**src/rtl/amplitude_ramp_scaler_if.sv**
```systemverilog
// Sample stream bundle for amplitude_ramp_scaler: valid/ready input stream and
// valid/ready output stream sharing one sample width.
interface amplitude_ramp_scaler_if #(
  parameter int unsigned DATA_BITS = 16
) ();

  logic [DATA_BITS-1:0] din;
  logic                 in_valid;
  logic                 in_ready;
  logic [DATA_BITS-1:0] dout;
  logic                 out_valid;
  logic                 out_ready;

  // Upstream source plus downstream sink, seen from outside the scaler
  modport master (
    output din,
    output in_valid,
    input  in_ready,
    input  dout,
    input  out_valid,
    output out_ready
  );

  // The scaler itself
  modport slave (
    input  din,
    input  in_valid,
    output in_ready,
    output dout,
    output out_valid,
    input  out_ready
  );

endinterface

```
**src/rtl/amplitude_ramp_scaler.sv**
```systemverilog
// Offset-binary sample scaler whose gain ramps one LSB per RAMP_SAMPLES accepted
// samples toward amp_target; one-cycle registered pipeline with valid/ready flow.
module amplitude_ramp_scaler #(
  parameter int unsigned DATA_BITS    = 16,
  parameter int unsigned AMP_BITS     = 8,
  parameter int unsigned RAMP_SAMPLES = 64,
  parameter int unsigned RESET_GAIN   = 0
) (
  input  logic                  clk,
  input  logic                  rst,
  amplitude_ramp_scaler_if.slave bus,
  input  logic [AMP_BITS-1:0]   amp_target,
  output logic [AMP_BITS-1:0]   gain,
  output logic                  ramping
);

  localparam int unsigned PROD_BITS = DATA_BITS + AMP_BITS + 1;
  localparam int unsigned CNT_BITS  = (RAMP_SAMPLES > 1) ? $clog2(RAMP_SAMPLES) : 1;

  localparam logic [CNT_BITS-1:0]  CNT_LAST = CNT_BITS'(RAMP_SAMPLES - 1);
  localparam logic [DATA_BITS-1:0] MIDPOINT = {1'b1, {(DATA_BITS-1){1'b0}}};
  localparam logic [AMP_BITS-1:0]  GAIN_RST = AMP_BITS'(RESET_GAIN);

  typedef enum logic [1:0] {
    HOLD      = 2'd0,
    RAMP_UP   = 2'd1,
    RAMP_DOWN = 2'd2
  } state_t;

  state_t                       state;
  state_t                       state_nxt;
  logic                         step_en;
  logic [CNT_BITS-1:0]          step_cnt;
  logic                         accept;
  logic [DATA_BITS-1:0]         s_off;
  logic signed [PROD_BITS-1:0]  s_ext;
  logic signed [PROD_BITS-1:0]  g_ext;
  logic signed [PROD_BITS-1:0]  product;
  logic [DATA_BITS-1:0]         scaled;

  // Flow control: a free or draining output slot lets a new sample in
  assign bus.in_ready = !bus.out_valid || bus.out_ready;
  assign accept       = bus.in_valid && bus.in_ready;

  // Flipping the MSB turns offset-binary into two's complement and back
  assign s_off   = bus.din ^ MIDPOINT;
  assign s_ext   = {{(AMP_BITS+1){s_off[DATA_BITS-1]}}, s_off};
  assign g_ext   = {{(DATA_BITS+1){1'b0}}, gain};
  assign product = s_ext * g_ext;
  // Arithmetic shift floors; |gain| < 1.0 so the result always fits DATA_BITS
  assign scaled  = DATA_BITS'(product >>> AMP_BITS) ^ MIDPOINT;

  // State register
  always_ff @(posedge clk or posedge rst) begin
    if (rst) begin
      state <= HOLD;
    end else begin
      state <= state_nxt;
    end
  end

  // Next state: direction from the registered gain against the live target
  always_comb begin
    state_nxt = HOLD;
    if (gain < amp_target) begin
      state_nxt = RAMP_UP;
    end else if (gain > amp_target) begin
      state_nxt = RAMP_DOWN;
    end
  end

  // State-derived outputs
  always_comb begin
    ramping = 1'b0;
    step_en = 1'b0;
    if (state != HOLD) begin
      ramping = 1'b1;
      step_en = accept;
    end
  end

  // Step counter and gain; gain only moves on accepted samples
  always_ff @(posedge clk or posedge rst) begin
    if (rst) begin
      step_cnt <= '0;
      gain     <= GAIN_RST;
    end else if (state_nxt == HOLD) begin
      step_cnt <= '0;
    end else if (step_en) begin
      if (step_cnt == CNT_LAST) begin
        step_cnt <= '0;
        // Never steps past target: state_nxt is HOLD once gain reaches it
        if (state_nxt == RAMP_UP) begin
          gain <= gain + AMP_BITS'(1);
        end else begin
          gain <= gain - AMP_BITS'(1);
        end
      end else begin
        step_cnt <= step_cnt + CNT_BITS'(1);
      end
    end
  end

  // Output register: load on accept, drop valid once drained
  always_ff @(posedge clk or posedge rst) begin
    if (rst) begin
      bus.dout      <= MIDPOINT;
      bus.out_valid <= 1'b0;
    end else if (accept) begin
      bus.dout      <= scaled;
      bus.out_valid <= 1'b1;
    end else if (bus.out_ready) begin
      bus.out_valid <= 1'b0;
    end
  end

endmodule

```
**src/flat_wrapper.sv**
```systemverilog
// flat-port wrapper written by rule: the top's interface ports become plain ports
module amplitude_ramp_scaler_flat 
#(
  parameter int unsigned DATA_BITS    = 16,
  parameter int unsigned AMP_BITS     = 8,
  parameter int unsigned RAMP_SAMPLES = 64,
  parameter int unsigned RESET_GAIN   = 0
)
  (clk, rst, amp_target, gain, ramping, bus_din, bus_in_valid, bus_in_ready, bus_dout, bus_out_valid, bus_out_ready);
  amplitude_ramp_scaler_if #(.DATA_BITS(DATA_BITS)) bus_i ();
  input  logic clk;
  input  logic rst;
  input  logic [AMP_BITS-1:0] amp_target;
  output logic [AMP_BITS-1:0] gain;
  output logic ramping;
  input wire logic [$bits(bus_i.din)-1:0] bus_din;
  input wire logic [$bits(bus_i.in_valid)-1:0] bus_in_valid;
  output wire logic [$bits(bus_i.in_ready)-1:0] bus_in_ready;
  output wire logic [$bits(bus_i.dout)-1:0] bus_dout;
  output wire logic [$bits(bus_i.out_valid)-1:0] bus_out_valid;
  input wire logic [$bits(bus_i.out_ready)-1:0] bus_out_ready;
  assign bus_i.din = bus_din;
  assign bus_i.in_valid = bus_in_valid;
  assign bus_in_ready = bus_i.in_ready;
  assign bus_dout = bus_i.dout;
  assign bus_out_valid = bus_i.out_valid;
  assign bus_i.out_ready = bus_out_ready;
  amplitude_ramp_scaler #(.DATA_BITS(DATA_BITS), .AMP_BITS(AMP_BITS), .RAMP_SAMPLES(RAMP_SAMPLES), .RESET_GAIN(RESET_GAIN)) u_core (.clk(clk), .rst(rst), .bus(bus_i), .amp_target(amp_target), .gain(gain), .ramping(ramping));
endmodule
```
**config.mk**
```make
export PLATFORM = ihp-sg13g2
export DESIGN_NAME = amplitude_ramp_scaler_flat
export DESIGN_NICKNAME = d
export VERILOG_FILES = /design/src/rtl/amplitude_ramp_scaler_if.sv /design/src/rtl/amplitude_ramp_scaler.sv /design/src/flat_wrapper.sv
export SDC_FILE = /design/constraint.sdc
export NUM_CORES = 1
export LEC_CHECK = 0
export ABC_AREA = 1
export ABC_CLOCK_PERIOD_IN_PS = 5400
export BUFFER_PORTS_ARGS = -buffer_cell sg13g2_buf_4
export CAP_MARGIN = 20
export CORE_ASPECT_RATIO = 1.1
export CORE_MARGIN = 25
export CORE_UTILIZATION = 50
export CTS_BUF_LIST = sg13g2_buf_4 sg13g2_buf_8
export DETAILED_ROUTE_END_ITERATION = 8
export PLACE_DENSITY = 0.76
export SYNTH_ARGS = -nofsm -noshare
export SYNTH_HDL_FRONTEND = slang
export SYNTH_SLANG_ARGS = --single-unit
```
**constraint.sdc**
```tcl
create_clock -name clk -period 5.4 [get_ports clk]
set_input_delay 0.27 -clock clk [delete_from_list [all_inputs] [get_ports clk]]
set_output_delay 0.27 -clock clk [all_outputs]
set_load 0.02 [all_outputs]
```
Word-level counts from Yosys, hierarchy flattened:

Cells that the tools add are included.

* $add $sub $neg: 3
* $mul: 1
* $lt $le $gt $ge: 2
* eq/ne operators: 2
* muxes and demuxes: 10
* bitwise operators: 3
* reduce and logical (&&, ||, !) cells: 8

Operators by type and width (count)
* $mul 16x9->24: 1
* $mux 6: 3
* $add 8x1->8 const B: 1
* $gt 8x8->1: 1
* $lt 8x8->1: 1
* $mux 8: 1
* $sub 8x1->8 const B: 1
* $add 6x1->6 const B: 1
* $eq 6x6->1 const B: 1
* $reduce_bool 2->1: 3
* $mux 1: 4
* $mux 2: 2
* $not 1->1: 3
* $reduce_and 3->1: 1
* $eq 2x1->1 const B: 1
* $logic_not 2->1: 1
* $logic_and 1x1->1: 1
* $logic_not 1->1: 1
* $logic_or 1x1->1: 1

* register bits after elaboration: 33
* input bits: 28
* output and inout bits: 27
* word-level logic and storage cells: 34

Longest topological paths before layout:

Gate-level depths: netlist of the first run.

* depth in word-level cells: 6
* gate-level depth with buffers: 37
* depth with buffers taken out: 36

Least setup slack after synthesis of the first run:

No wires, ideal clock.

* kind: reg-to-reg
* start point: register u_core.gain[5]
* end point: register u_core.bus.dout[13] (netlist name)
* setup time: 0.119 ns
* arrival: 2.540 ns
* required time: 5.281 ns
* path slack: 2.741 ns
* cell stages (with the launch flop): 30
* buffers on the path: 1
* period minus slack after synthesis: 2.659 ns
* cells stage by stage: dfrbpq_1 -> buf_16 -> nand2_2 -> xnor2_1 -> xor2_1 -> nand2_2 -> nand2_1 -> xnor2_1 -> nand2_2 -> nand2_1 -> xnor2_1 -> xnor2_1 -> xnor2_1 -> nand2_2 -> nand3_1 -> nand3_1 -> nand2_2 -> nand2_2 -> nand2_2 -> nand2_2 -> nand3_1 -> nand2_2 -> o21ai_1 -> nand3_1 -> nand2_2 -> nand3_1 -> nand2_1 -> nand2b_2 -> nand3_1 -> nand2_2

* longest elaborated chain between the ends: 1

Ends and longest elaborated chain
* start, declared: RTL line amplitude_ramp_scaler.sv:13 `output logic [AMP_BITS-1:0] gain,`
* start signal, assigned: RTL line amplitude_ramp_scaler.sv:94 `gain <= gain + AMP_BITS'(1);`
* start signal, assigned: RTL line amplitude_ramp_scaler.sv:96 `gain <= gain - AMP_BITS'(1);`
* $mul 16x9->24: RTL line amplitude_ramp_scaler.sv:49 `assign product = s_ext * g_ext;`

No other way between the ends.
A chain may end at the register's enable or synchronous reset.

Worst setup path after layout of the first run:

* start point: register u_core.gain[2]
* end point: register u_core.bus.dout[13] (netlist name)

* longest elaborated chain between the ends: 1

Ends and longest elaborated chain (RTL line)
* $mul 16x9->24: amplitude_ramp_scaler.sv:49

No other way between the ends.

==> metrics list, run 1 <==
* Status: finished clean
* Req. time, crit path: 5.46 ns
- Post-route total power: 2.62 mW
* Buffers added on ports: 54
- Remaining number of nets flagged by the antenna check after routing: 0
* Unrepaired setup endpoints after global routing: no
* Number of buffers inserted by hold repair at cts: 0
* Kind of launch point of the worst setup path: flip-flop
- For this design the ratio of total power to cell area is 219 mW/mm².
- Area of combinational cells with multiple inputs: around 0.0083 mm²
* Max-fanout violation count: 0
* Delay of the slowest critical-path stage: about 0.29 ns
* Clock tree skew after final layout: 0.00180 ns
- The tree built by TritonCTS fans out to 33 sinks.
- Largest net degree at the start of global routing: 9
* Clock tree from TritonCTS: done
* Routed length per instance: roughly 19 µm
* Top library cells by usage in the layout, fill and taps aside: nand2_1 (222), inv_1 (133), nor2_1 (111), xnor2_1 (108), xor2_1 (85)
* Final routed wirelength across all metal layers: approximately 21000 µm
- Highest fanout seen on the critical path: 8
- The top cell type by area accounts for 14.4% of the synthesized area.
- Metal3 routed wirelength: 7680 µm
- The floorplan step set the die height to between 200 and 250 µm.
- Final Slew Violations: 0
- Sequential standard cell area: about 0.0016 mm²
- The smallest clock period supported by the final layout is computed as around 3.1 ns.
* Number of antenna violations at the first check in global routing: 0
* Arr. time, crit path: between 3 and 4 ns
- Number of standard-cell rows in the floorplan: 41
- Based on the critical path, the design can be clocked at up to 319 MHz.
* Post-CTS setup buffer count: 0
- Clk pin slew, worst setup/hold paths: roughly 0.03 ns
* Crit path capture type: flip-flop
- After synthesis the cells add up to approximately 0.011 mm².
* Area of the placeable core: ~0.022 mm²
- Clock root buffer: buf_8
- Including well taps, the total number of placed cells is about 1100.
* Post-route cell area: roughly 0.012 mm²
* Synthesis-to-layout area growth: 6.08%
- In this design, the critical path's most frequently occurring cell is nand2_2.
- Initial core utilization: between 50% and 60%
- Residual overflow from global routing: 0
- Crit path buffers/inverters: 1
- In the routed design, unresolved DRC markers number 0.
* Cell type with the largest total area after synthesis: dfrbpq_1
- Post-Route Hold Slack: 0.289 ns
- The setup path with the least slack is of type flip-flop to flip-flop.
* Post-placement setup slack: approximately 2.3 ns
- Weighted congestion reported at the end of routability-driven placement: between 0.4 and 0.5
* # Max-Cap Violations: 0
- The number of antenna diodes in the final layout is 0.
- Wire length on Metal2: between 10000 and 15000 µm
- The flow inserted 0 tap cells.
* First DRT Iteration DRCs: around 330
* Instance count of the mapped netlist: ~1100
- In this run the number of H-tree levels came out at 3.
- Warnings from Yosys: 1
- Worst-Skew Late Latency: roughly 0.17 ns
* Count of pins on the block boundary: 55
- GRT Total Usage: ~7.2%
- Number of global-route vias before repair: 5773
- Proportion of layout cells with a drive suffix above 1: around 8.4%
* Routed length on Metal4: between 900 and 1000 µm
* Static power due to leakage: 680 nW
- In the routed layout, each cell is associated on average with a via count of around 5.5.
- Worst-margin pin slew: ~0.45 ns
- The layout has 1358 filler cells.
- The tightest min-delay check is of the flip-flop to flip-flop type.
- Worst IR drop on VDD: about 16000 µV
- Proportion of synthesized chip area in sequential cells: 14.4%
- Once layout is complete, the cells apart from fillers number approximately 1100.
* Area contributors post-synth: dfrbpq_1 (14%), nand2_1 (14%), xnor2_1 (14%)
* Syn Area/Cell: 10.7 µm²
- In this design, the largest share of critical-path delay is due to simple AND/OR/NAND/NOR gates.
- Cell area after placement: between 0.01 and 0.015 mm²
- The hold violation count in the final report is 0.
- Headroom to the max-slew limit came out at 82.1%.
- Counting distinct cell types in the post-synthesis netlist gives 30.
* Clock Tree Buf Depth: 2
- The first TritonRoute pass finished after 5 iterations.
- Count of cells resized by post-cts repair: 0
* Overall die area: between 0.04 and 0.05 mm²
* Final layout net count: around 1100
* Post-route setup slack: 2.27 ns
* Placed wire-length estimate: between 15000 and 20000 µm
- The library cell used most frequently in the layout, excluding fill and tap cells, is nand2_1.
* Count of state elements after synthesis: 33
- Total clock buffers created by CTS: 9
- Number of failing setup endpoints in the final timing report: 0
* Total vias in the final route: ~6200
* Wire length of the first global-routing pass: ~34000 µm
* Tcrit/Tclk final: approximately three fifths
- Final setup TNS: 0 ns
- Horizontal extent of the die: approximately 190 µm
- Net Count, Synth: approximately 1100
* Core occupancy in the finished layout: between 50% and 60%
- The slowest stage of the critical path is the dfrbpq_1 cell.
==> cells in the mapped netlist, drive strengths merged <==
cell type,count
buf,41
or2,7
a21oi,72
nand3b,3
nand4,1
xor2,85
dfrbpq,33
nand3,47
and2,25
o21ai,40
nor3,16
a21o,25
a22oi,13
nand2b,25
inv,128
xnor2,108
nand2,245
a221oi,2
nor2b,21
nor2,114
==> worst reg2reg max path, stage delays in order, from the launching register on <==
cell and delay [ns]:
dfrbpq_1 0.29, buf_1 0.23, nand2_2 0.10, xnor2_1 0.13
xnor2_1 0.14, xor2_1 0.21, xnor2_1 0.14, nand2_2 0.08
nand2_1 0.06, xnor2_1 0.14, xnor2_1 0.15, xnor2_1 0.16
nand2_2 0.08, nand3_1 0.06, nand3_1 0.11, nand2_2 0.06
nand2_2 0.06, nand2_2 0.05, nand2_2 0.05, nand3_1 0.05
nand2_2 0.06, o21ai_1 0.14, nand3_1 0.12, nand2_2 0.06
nand3_1 0.09, nand3_1 0.06, nand3_1 0.10, nand2_2 0.04
==> final timing paths <==
path	start	end	slack [ns]	cells past startpoint
max in group asynchronous	rst	u_core.gain[2]	4.24	5
setup reg to reg	u_core.gain[2]	u_core.bus.dout[13]	2.27	27
setup / recovery	u_core.gain[2]	u_core.bus.dout[13]	2.27	27
hold reg to reg	u_core.step_cnt[0]	u_core.step_cnt[0]	0.29	2
hold / removal	u_core.step_cnt[0]	u_core.step_cnt[0]	0.29	2
min in group asynchronous	rst	u_core.bus.dout[2]	0.43	2
==> layout make-up <==
cell class / count / share of cell area, %
Multi-Input combinational cell: 849 / 69.9
Sequential cell: 33 / 13.5
Timing Repair Buffer: 87 / 8.57
Inverter: 128 / 5.90
Clock buffer: 9 / 1.78
Clock inverter: 7 / 0.319
==> cells by family (layout without fill, tap and decap cells) <==
group | count (synthesis) | in the layout | synth area share (%)
simple gates | 504 | 504 | 35.8
compound gates | 152 | 152 | 13.4
buf+inv | 169 | 231 | 11.5
xor+xnor | 193 | 193 | 24.9
flops | 33 | 33 | 14.4
==> layer usage <==
metal,share of wire [%],vias up,GRT usage (%)
Metal5,0.058,-,0
Metal4,4.7,4,0
Metal3,37,176,9.69
Metal2,58,2585,20.2
Metal1,-,3388,-
==> where the power goes <==
group	switching, mW	internal (mW)	total (mW)
sequential	0.0386	0.467	0.506
combinational	1.05	0.855	1.91
clock	0.0746	0.126	0.201
==> flip-flops by register name, indices dropped and copies added (netlist names) <==
signal / count
u_core.gain: 8
u_core.state: 2
u_core.bus.out_valid: 1
u_core.step_cnt: 6
u_core.bus.dout: 16
Note: power is estimated with default switching activity, not from simulation.
==> run 2, diff against run 1 <==
--- a/config.mk
+++ b/config.mk
@@ -6,7 +6,7 @@
 export NUM_CORES = 1
 export LEC_CHECK = 0
 export ABC_AREA = 1
-export ABC_CLOCK_PERIOD_IN_PS = 5400
+export ABC_CLOCK_PERIOD_IN_PS = 3100
 export BUFFER_PORTS_ARGS = -buffer_cell sg13g2_buf_4
 export CAP_MARGIN = 20
 export CORE_ASPECT_RATIO = 1.1
==> constraint.sdc (replaced) <==
create_clock -name clk -period 3.1 [get_ports clk]
set_input_delay 0.155 -clock clk [delete_from_list [all_inputs] [get_ports clk]]
set_output_delay 0.155 -clock clk [all_outputs]
set_load 0.02 [all_outputs]
==> run 2 against run 1 <==
Sequential share of layout area decreased by 0.56 points. Core utilization increased by 2.6 points. Sequential cell count unchanged. Clock skew increased by 0.0022 ns. Count of clock-buffer cells in the layout unchanged. First-iteration DRC count increased by 7.9%. Fmax increased by 1.9%. Final cell count increased by 5.2%. Worst hold slack got worse by 0.092 ns.
==> metrics list, run 2 (synthesis gave the netlist of run 1 again) <==
- Horizontal extent of the die: 193 µm
- For this design the ratio of total power to cell area is between 300 and 400 mW/mm².
* Inst Count DP: between 1000 and 1500
* Wire length of the first global-routing pass: 33700 µm
* Worst-margin pin slew: approximately 0.35 ns
- STA puts the critical path data required time at approximately 3.1 ns.
- The count of pins over their slew limit came to 0.
* DIE HEIGHT: 207 µm
- Number of failing setup endpoints in the final timing report: 0
- Max-fanout violation count: 0
- Reg-to-reg critical path startpoint: u_core.gain[5]
- The tool flagged a number of max-cap violations equal to 0.
- After detailed routing, the total wire length is 21300 µm.
* Hold-critical path depth: 3
- Unrepaired setup endpoints after global routing: yes
* Post-route cell area: roughly 0.013 mm²
- Number of H-tree branching levels: 3
* Largest Register: u_core.bus.dout
- Normalized max-slew margin: a little under nine tenths
- For this run, the top clock speed supported by timing is roughly 330 MHz.
- Number of buffers inserted by hold repair at cts: 0
- Clock tree synthesis selected as its root buffer the cell buf_8.
- Number of antenna violations at the first check in global routing: 0
* Number of standard-cell rows in the floorplan: 41
- The library cell used most frequently in the layout, excluding fill and tap cells, is nand2_1.
* Final setup TNS: 0 ns
- Registers with the most flip-flops: u_core.bus.dout (16), u_core.gain (8), u_core.step_cnt (6)
- Overall die area: ~0.04 mm²
- Placed wire-length estimate: between 15000 and 20000 µm
- The worst hold path terminates at u_core.bus.out_valid.
- Status: finished clean
- Largest net degree at the start of global routing: 9
- After detailed routing, the average wire length per cell comes to around 18 µm.
- The final route contains approximately 6300 vias.
- The routed design could run at a clock period as short as 3.08 ns.
* Residual overflow from global routing: 0
- Max FFs per register: 16
* Clock tree skew after final layout: 0.00395 ns
* Hold Vio Cnt, Final: 0
- CTS saw 33 sinks.
* Area of the placeable core: ~0.022 mm²
* DRT Pass-1 Iters: 5
- The repair_antennas step left the layout with diodes totalling 0.
- N_taps: 0
* Cell area after placement: about 0.012 mm²
* Count of pins on the block boundary: 55
* Slowest CP cell: dfrbpq_2
- Weighted congestion reported at the end of routability-driven placement: between 0.4 and 0.5
- Flop-to-flop setup slack: about 0.023 ns
* Clock Tree Buf Depth: 2
* DRC violations left: 0
* Clock tree from TritonCTS: done
- Total power for the finished layout comes to 4.76 mW.
* Via/cell ratio: around 5.4
- Total clock buffers created by CTS: 9
- Final layout net count: ~1200
* Type of the worst setup path: flip-flop to flip-flop
* Worst-Skew Late Latency: 0.17 ns
- Once detail routing completed, the nets flagged for antenna violations numbered 0.
* Tcrit/Tclk final: ~100%
* Initial core utilization: 50.9%
- Number of global-route vias before repair: slightly below 6000
* Crit path capture type: flip-flop
* Worst setup path startpoint: u_core.gain[5]
* Worst IR drop on VDD: 12500 µV
* Proportion of layout cells with a drive suffix above 1: around a tenth
- Summed over all cells, the static leakage comes to between 600 and 700 nW.
- Highest fanout seen on the critical path: 5
* Delay of the slowest critical-path stage: roughly 0.21 ns
- The min-delay analysis places its worst path in the category input port to flip-flop.
- Destination of the worst register-to-register timing path: u_core.bus.dout[2]
- First DRT Iteration DRCs: approximately 350
- Core occupancy in the finished layout: between 50 and 60%
- Clock-pin slew was measured on the worst setup and hold paths at around 0.030 ns.
- Top library cells by usage in the layout, fill and taps aside: nand2_1 (214), inv_1 (132), nor2_1 (110), xnor2_1 (108), xor2_1 (85)
- Cell repeated most along the worst path: buf_1
* Min-delay src: bus_in_valid
- R2r worst-path depth: 30
* Kind of launch point of the worst setup path: flip-flop
- Buffers added on ports: 54
- Arr. time, crit path: roughly 3.1 ns
- Compared with the post-synthesis result, the final layout area differs by 11.2%.
- GRT Total Usage: 7.08%
- Number of standard cells in the layout, taps in and fillers out: approximately 1200
run 2: changes by cell type in the layout (fill, tap and decap cells not counted), moves of 4 or more:
cell | previous run | this run
nand2_2 | 23 | 31
buf_2 | 0 | 4
dfrbpq_1 | 33 | 28
buf_8 | 9 | 15
nand2_1 | 222 | 214
dfrbpq_2 | 0 | 5
buf_1 | 33 | 80
run 2: how the worst max path moves through the flow:
| stage | end | slack (ns) | cells after the start |
|---|---|---|---|
| 2_1_floorplan | u_core.bus.dout[13] | 0.44 | 29 |
| 3_3_place_gp | u_core.bus.dout[13] | 0.21 | 29 |
| 3_5_place_dp | u_core.bus.dout[13] | 0.1 | 29 |
| 4_1_cts | u_core.bus.dout[13] | 0.1 | 28 |
| 5_1_grt | u_core.bus.dout[2] | -0.25 | 30 |
| 6_report | u_core.bus.dout[2] | 0.02 | 30 |
run 2: repair_timing:
item | 4_1_cts | 5_1_grt
hold endpoints to repair | 0 | 0
setup endpoints to repair | 0 | 5
resized for setup | 0 | 29
setup buffers | 0 | 53
run 2: area by class of cell:
type	instances	area [µm²]
Clock inverter	7	38.1
Timing Repair Buffer	145	1560
Fill cell	1327	9570
Clock buffer	9	212
Inverter	128	706
Multi-Input combinational cell	849	8380
Sequential cell	33	1630
run 2: worst max-delay path, delay by kind of cell, from the launching register on:
| family | cells | cell delay (ns) |
|---|---|---|
| buf+inv | 16 | 1.13 |
| compound gates | 3 | 0.27 |
| xor+xnor | 7 | 1.02 |
| simple gates | 4 | 0.31 |
| flops | 1 | 0.21 |
run 2: per-layer routing:
metal | up-vias | routed length, µm | part of all wire, % | global-route usage [%]
Metal5 | - | 0 | 0 | 0
Metal4 | 0 | 945 | 4.4 | 0.191
Metal3 | 151 | 7800 | 37 | 9.70
Metal2 | 2676 | 12600 | 59 | 19.5
Metal1 | 3509 | - | - | -
run 2: power breakdown:
| group | total [mW] | switching [mW] | internal, mW |
|---|---|---|---|
| combinational | 3.53 | 1.90 | 1.63 |
| clock | 0.354 | 0.133 | 0.220 |
| sequential | 0.884 | 0.0676 | 0.817 |
| total | 4.76 | 2.10 | 2.67 |
run 2: stage by stage:
step | worst slack (ns) | hold slack, ns
6_report | 0.0234 | 0.196
2_1_floorplan | 0.441 | 0.270
3_5_place_dp | 0.0966 | 0.286
5_1_grt | -0.251 | 0.201
3_3_place_gp | 0.211 | 0.279
4_1_cts | 0.0987 | 0.182
